===== config.mk =====
export PLATFORM = ihp-sg13g2
export DESIGN_NAME = collatz_sweep_ctrl_flat
export DESIGN_NICKNAME = d
export VERILOG_FILES = /design/src/rtl/collatz_sweep_ctrl_if.sv /design/src/rtl/collatz_sweep_ctrl.sv /design/src/flat_wrapper.sv
export SDC_FILE = /design/constraint.sdc
export NUM_CORES = 1
export LEC_CHECK = 0
export ABC_CLOCK_PERIOD_IN_PS = 4300
export BUFFER_PORTS_ARGS = -buffer_cell sg13g2_buf_4
export CAP_MARGIN = 0
export CORE_AREA = 30 30 225 374
export DETAILED_ROUTE_END_ITERATION = 7
export DIE_AREA = 0 0 255 404
export HOLD_SLACK_MARGIN = 0.1
export PLACE_DENSITY = 0.43
export SLEW_MARGIN = 5
export SYNTH_ARGS = -nofsm -noshare
export SYNTH_HDL_FRONTEND = slang
export SYNTH_SLANG_ARGS = --single-unit

===== constraint.sdc =====
create_clock -name clk -period 4.3 [get_ports clk]
set_input_delay 1.075 -clock clk [delete_from_list [all_inputs] [get_ports clk]]
set_output_delay 1.075 -clock clk [all_outputs]
set_load 0.02 [all_outputs]

===== src/rtl/collatz_sweep_ctrl_if.sv =====
// Launch/kill/completion bus between the sweep controller and the Collatz orbit engine.
interface collatz_sweep_ctrl_if #(
  parameter int SEED_BITS = 32,
  parameter int OLEN_BITS = 16
);
  logic                 core_start;
  logic [SEED_BITS-1:0] core_seed;
  logic                 core_kill;
  logic                 core_done;
  logic [OLEN_BITS-1:0] core_orbit_len;

  modport master (output core_start, core_seed, core_kill, input  core_done, core_orbit_len);
  modport slave  (input  core_start, core_seed, core_kill, output core_done, core_orbit_len);
endinterface


===== src/rtl/collatz_sweep_ctrl.sv =====
// Sweeps a run of seeds through the Collatz engine, tracking the longest orbit and its seed.
// A watchdog kills the engine when one seed takes too long (e.g. seed 0 never reaches 1).
module collatz_sweep_ctrl #(
  parameter int SEED_BITS  = 32,
  parameter int COUNT_BITS = 16,
  parameter int OLEN_BITS  = 16,
  parameter int TIMEOUT    = 100000
) (
  input  logic                  clk,
  input  logic                  rst_n,
  input  logic [SEED_BITS-1:0]  cfg_seed,
  input  logic [COUNT_BITS-1:0] cfg_count,
  input  logic                  cfg_odd_only,
  input  logic                  go,
  input  logic                  abort,
  collatz_sweep_ctrl_if.master  core,
  output logic                  busy,
  output logic                  done,
  output logic                  err_timeout,
  output logic [OLEN_BITS-1:0]  best_len,
  output logic [SEED_BITS-1:0]  best_seed,
  output logic [COUNT_BITS-1:0] seeds_done
);
  localparam int WD_W = $clog2(TIMEOUT + 1);

  typedef enum logic [1:0] {IDLE, LAUNCH, WAIT, UPDATE} state_t;

  state_t                state;
  logic                  start_q, kill_q, odd_q;
  logic [SEED_BITS-1:0]  seed_q;
  logic [COUNT_BITS-1:0] count_q;
  logic [OLEN_BITS-1:0]  len_q;
  logic [WD_W-1:0]       wdog;
  logic [COUNT_BITS-1:0] done_nxt;
  logic [SEED_BITS-1:0]  seed_nxt;

  assign core.core_start = start_q;
  assign core.core_seed  = seed_q;
  assign core.core_kill  = kill_q;

  always_comb begin
    done_nxt = seeds_done + COUNT_BITS'(1);
    seed_nxt = seed_q + (odd_q ? SEED_BITS'(2) : SEED_BITS'(1));
  end

  always_ff @(posedge clk) begin
    if (!rst_n) begin
      state       <= IDLE;
      start_q     <= 1'b0;
      kill_q      <= 1'b0;
      odd_q       <= 1'b0;
      seed_q      <= '0;
      count_q     <= '0;
      len_q       <= '0;
      wdog        <= '0;
      busy        <= 1'b0;
      done        <= 1'b0;
      err_timeout <= 1'b0;
      best_len    <= '0;
      best_seed   <= '0;
      seeds_done  <= '0;
    end else begin
      start_q <= 1'b0;
      kill_q  <= 1'b0;
      // abort outranks every in-flight event; partial results stay visible
      if (abort && state != IDLE) begin
        state  <= IDLE;
        busy   <= 1'b0;
        kill_q <= (state == LAUNCH) || (state == WAIT);
      end else begin
        case (state)
          IDLE: if (go && !abort) begin
            seed_q      <= cfg_odd_only ? (cfg_seed | SEED_BITS'(1)) : cfg_seed;
            count_q     <= cfg_count;
            odd_q       <= cfg_odd_only;
            best_len    <= '0;
            best_seed   <= '0;
            seeds_done  <= '0;
            err_timeout <= 1'b0;
            if (cfg_count == '0) begin
              done <= 1'b1;
            end else begin
              done    <= 1'b0;
              state   <= LAUNCH;
              busy    <= 1'b1;
              start_q <= 1'b1;
            end
          end
          LAUNCH: begin
            state <= WAIT;
            wdog  <= '0;
          end
          WAIT: begin
            if (core.core_done) begin
              len_q <= core.core_orbit_len;
              state <= UPDATE;
            end else if (wdog == WD_W'(TIMEOUT - 1)) begin
              kill_q      <= 1'b1;
              err_timeout <= 1'b1;
              busy        <= 1'b0;
              state       <= IDLE;
            end else begin
              wdog <= wdog + WD_W'(1);
            end
          end
          UPDATE: begin
            // strict compare: ties keep the earlier seed
            if (len_q > best_len) begin
              best_len  <= len_q;
              best_seed <= seed_q;
            end
            seeds_done <= done_nxt;
            seed_q     <= seed_nxt;
            if (done_nxt == count_q) begin
              done  <= 1'b1;
              busy  <= 1'b0;
              state <= IDLE;
            end else begin
              start_q <= 1'b1;
              state   <= LAUNCH;
            end
          end
          default: state <= IDLE;
        endcase
      end
    end
  end
endmodule


===== src/flat_wrapper.sv =====
// flat-port wrapper written by rule: the top's interface ports become plain ports
module collatz_sweep_ctrl_flat 
#(
  parameter int SEED_BITS  = 32,
  parameter int COUNT_BITS = 16,
  parameter int OLEN_BITS  = 16,
  parameter int TIMEOUT    = 100000
)
  (clk, rst_n, cfg_seed, cfg_count, cfg_odd_only, go, abort, busy, done, err_timeout, best_len, best_seed, seeds_done, core_core_start, core_core_seed, core_core_kill, core_core_done, core_core_orbit_len);
  collatz_sweep_ctrl_if #(.SEED_BITS(SEED_BITS), .OLEN_BITS(OLEN_BITS)) core_i ();
  input  logic clk;
  input  logic rst_n;
  input  logic [SEED_BITS-1:0] cfg_seed;
  input  logic [COUNT_BITS-1:0] cfg_count;
  input  logic cfg_odd_only;
  input  logic go;
  input  logic abort;
  output logic busy;
  output logic done;
  output logic err_timeout;
  output logic [OLEN_BITS-1:0] best_len;
  output logic [SEED_BITS-1:0] best_seed;
  output logic [COUNT_BITS-1:0] seeds_done;
  output wire logic [$bits(core_i.core_start)-1:0] core_core_start;
  output wire logic [$bits(core_i.core_seed)-1:0] core_core_seed;
  output wire logic [$bits(core_i.core_kill)-1:0] core_core_kill;
  input wire logic [$bits(core_i.core_done)-1:0] core_core_done;
  input wire logic [$bits(core_i.core_orbit_len)-1:0] core_core_orbit_len;
  assign core_core_start = core_i.core_start;
  assign core_core_seed = core_i.core_seed;
  assign core_core_kill = core_i.core_kill;
  assign core_i.core_done = core_core_done;
  assign core_i.core_orbit_len = core_core_orbit_len;
  collatz_sweep_ctrl #(.SEED_BITS(SEED_BITS), .COUNT_BITS(COUNT_BITS), .OLEN_BITS(OLEN_BITS), .TIMEOUT(TIMEOUT)) u_core (.clk(clk), .rst_n(rst_n), .cfg_seed(cfg_seed), .cfg_count(cfg_count), .cfg_odd_only(cfg_odd_only), .go(go), .abort(abort), .core(core_i), .busy(busy), .done(done), .err_timeout(err_timeout), .best_len(best_len), .best_seed(best_seed), .seeds_done(seeds_done));
endmodule

==> metrics.txt <==
Post-Syn Instances=1029; Switching Fraction=0.1690; CTS root buffer=buf_16; pins over their fanout limit=1; Seq/Total Area, Yosys=0.4561; Max Transition Viols Final=0; TritonRoute pass-1 iters=4; power density over the cells=202.7 nW/um^2; DRC errors left=0; gr usage total=0.05943; Comb pwr share=0.051; cell with the most instances after synthesis=dfrbpq_1; I/O Pins=171; NetSw=758.2 uW; HP Class=register to register; # setup viols final=0; Max Freq=0.3846 GHz; sequential group share of total power=0.443; Mean Syn Cell Area=15.97 um^2; cts hold-fix bufs=0; Tcrit/Tclk final=0.6047; Final Critical Period=2.600 ns; Distinct cells, synth=34; antenna violations before repair=0; predominant post-synthesis flop cell=dfrbpq_1; total congestion overflow=0; Layout area overhead=34.69%; initial drt markers=408; Routed WL=46.06 mm; core area=66130 um^2; share of cells above drive strength 1=0.1635; kind of critical path=primary input to register; Synth area leader=dfrbpq_1; HPWL Detailed=37.50 mm; Worst EP required=4.48 ns; worst slew pin tran=0.6576 ns; Lkg Pwr=2.875 uW; vias in the first global route=8434; Setup crit end kind=register; # nets final=1466; CP Data Arrival Time=2.78 ns; setup bufs post-CTS=0; Clock Skew=0.01451 ns; uppermost layer routed=Metal5; DRT antenna net count=0; CTS buffer count=49; Final Hold Fails=0; Placed Instance Area=19870 um^2; H-tree Lvls=5; CP startpoint kind=primary input; CTS tree=done; cts repair resizes=0; first-pass GRT wire length=67.29 mm; fin area=22130 um^2; worst rel slew slack=0.7377; Clock Latency Late Sink=0.30 ns; Die ar.=103000 um^2; fillers=4398; Tapcells=0; Final Util=0.3347; Metal3 WL=20.29 mm; RSZ-0062 raised after global routing=false; Clock Power Share=0.505; # rows=90; Chip Width=255 um; synth cell count leaders=dfrbpq_1, and2_1, mux2_1; clk sink count=153; Vias/cell=5.743; Internal Power=3726 uW; routed vias=8046; max_cap viols=0; Antenna Cells=0; Placer Congestion=0.5296; Worst-path clk slew=0.02 ns; status=finished, violations left; Setup TNS Final=0 ns; pin count of the biggest net entering global routing=17; worst vdd ir=6.710 mV; Initial Util=0.2485; PortBufs=170; Yosys top cell area share=0.4561; Metal4 WL=464 um; wire per inst=32.88 um; main area contributors after synthesis=dfrbpq_1, mux2_1, and2_1; flops & latches, synth=153; clk buf depth=3; Syn. warnings=1; wire length on Metal2=25.29 mm; die height=404 um; Mapped Area=16430 um^2; crit-path max FO=7; failing checks=max-fanout violations
-- through the flow --
stage                     worst slack (ns)  power [uW]  cells  hold slack (ns)
final                                1.700        4487   1401           0.2991
after global routing                 1.554        4627   1401           0.3247
after CTS                            1.645        4528   1401           0.3005
after detailed placement             1.293        2237   1345           0.2951
after global placement               1.292        2236   1345           0.2935
after floorplan                      2.063        2122   1181           0.2771
-- power by group through the flow --
stage / sequential, uW / combinational, uW / clock [uW]
after global routing: 1990 / 257 / 2380
after global placement: 2000 / 234 / 0
after CTS: 1990 / 234 / 2300
after detailed placement: 2000 / 234 / 0
after floorplan: 2000 / 120 / 0
final: 1990 / 231 / 2270
-- area by class of cell --
cell class	instances	area, um^2	area share
multi-input combinational	740	7913	0.3575
clock buffer	49	2223	0.1004
clock inverter	7	38.10	0.001721
tie	153	1110	0.05017
inverter	44	239.5	0.01082
sequential	153	7495	0.3386
timing repair buffer	255	3115	0.1407
-- critical path, stage by stage --
cell and delay (ns):
buf_4 0.07, nand2_1 0.08, a21o_1 0.23, a21oi_1 0.13
nand2_1 0.07, o21ai_1 0.52, buf_2 0.26, buf_2 0.16
mux2_1 0.18
-- metal layers --
| layer | global-route usage | vias to the layer above |
|---|---|---|
| Metal2 | 0.1492 | 3688 |
| Metal5 | 0 | - |
| Metal3 | 0.09387 | 94 |
| Metal1 | - | 4256 |
| Metal4 | 0 | 8 |
-- registers in the layout, indices dropped and copies added (netlist names), 2 cells and up --
| register | flops |
|---|---|
| u_core.count_q | 16 |
| u_core.len_q | 16 |
| u_core.best_seed | 32 |
| u_core.core.core_seed | 32 |
| u_core.state | 2 |
| u_core.wdog | 17 |
| u_core.best_len | 16 |
| u_core.seeds_done | 16 |
-- cells by family (layout without fill, tap and decap cells) --
kind of cell | count (synthesis) | count (layout) | synth area share
other | 1 | 153 | 0.0004417
muxes | 86 | 86 | 0.09617
AOI/OAI and AO/OA | 185 | 185 | 0.1120
DFF | 153 | 153 | 0.4561
xor gates and xnor gates | 32 | 32 | 0.02827
and+or+nand+nor | 437 | 437 | 0.2450
buffers and inverters | 135 | 355 | 0.06194
-- placed cells by master (no fill, tap or decap) --
master | Yosys | layout
xnor2_1 | 17 | 17
nand4_1 | 19 | 19
xor2_1 | 15 | 15
buf_4 | 4 | 171
nor2_1 | 69 | 69
a221oi_1 | 14 | 14
buf_2 | 13 | 4
nand2_1 | 45 | 45
nand3_1 | 22 | 22
nor2b_1 | 20 | 20
and4_1 | 9 | 9
nor3_2 | 1 | 1
mux4_1 | 1 | 1
buf_16 | 0 | 49
a21o_1 | 12 | 12
or2_1 | 5 | 5
nor3_1 | 44 | 44
nand2b_1 | 24 | 24
a22oi_1 | 21 | 21
or4_1 | 3 | 3
a21oi_2 | 1 | 1
dfrbpq_1 | 153 | 153
tiehi | 1 | 153
inv_1 | 44 | 51
nor4_1 | 25 | 25
a21oi_1 | 64 | 64
and2_1 | 124 | 124
mux2_1 | 85 | 85
buf_1 | 70 | 79
nor4_2 | 2 | 2
or3_1 | 5 | 5
o21ai_1 | 73 | 73
and3_1 | 15 | 15
nand3b_1 | 5 | 5
buf_8 | 4 | 1
-- path summary, 6_finish.rpt --
| path | start | cells past startpoint | slack (ns) | endpoint |
|---|---|---|---|---|
| worst max register to register | u_core.state[1] | 9 | 1.99 | u_core.best_len[3] |
| worst min register to register | u_core.wdog[4] | 2 | 0.30 | u_core.wdog[4] |
| worst min-delay path | u_core.wdog[4] | 2 | 0.30 | u_core.wdog[4] |
| worst max-delay path | go | 9 | 1.70 | u_core.best_len[3] |
(Power assumes the default switching activity.)
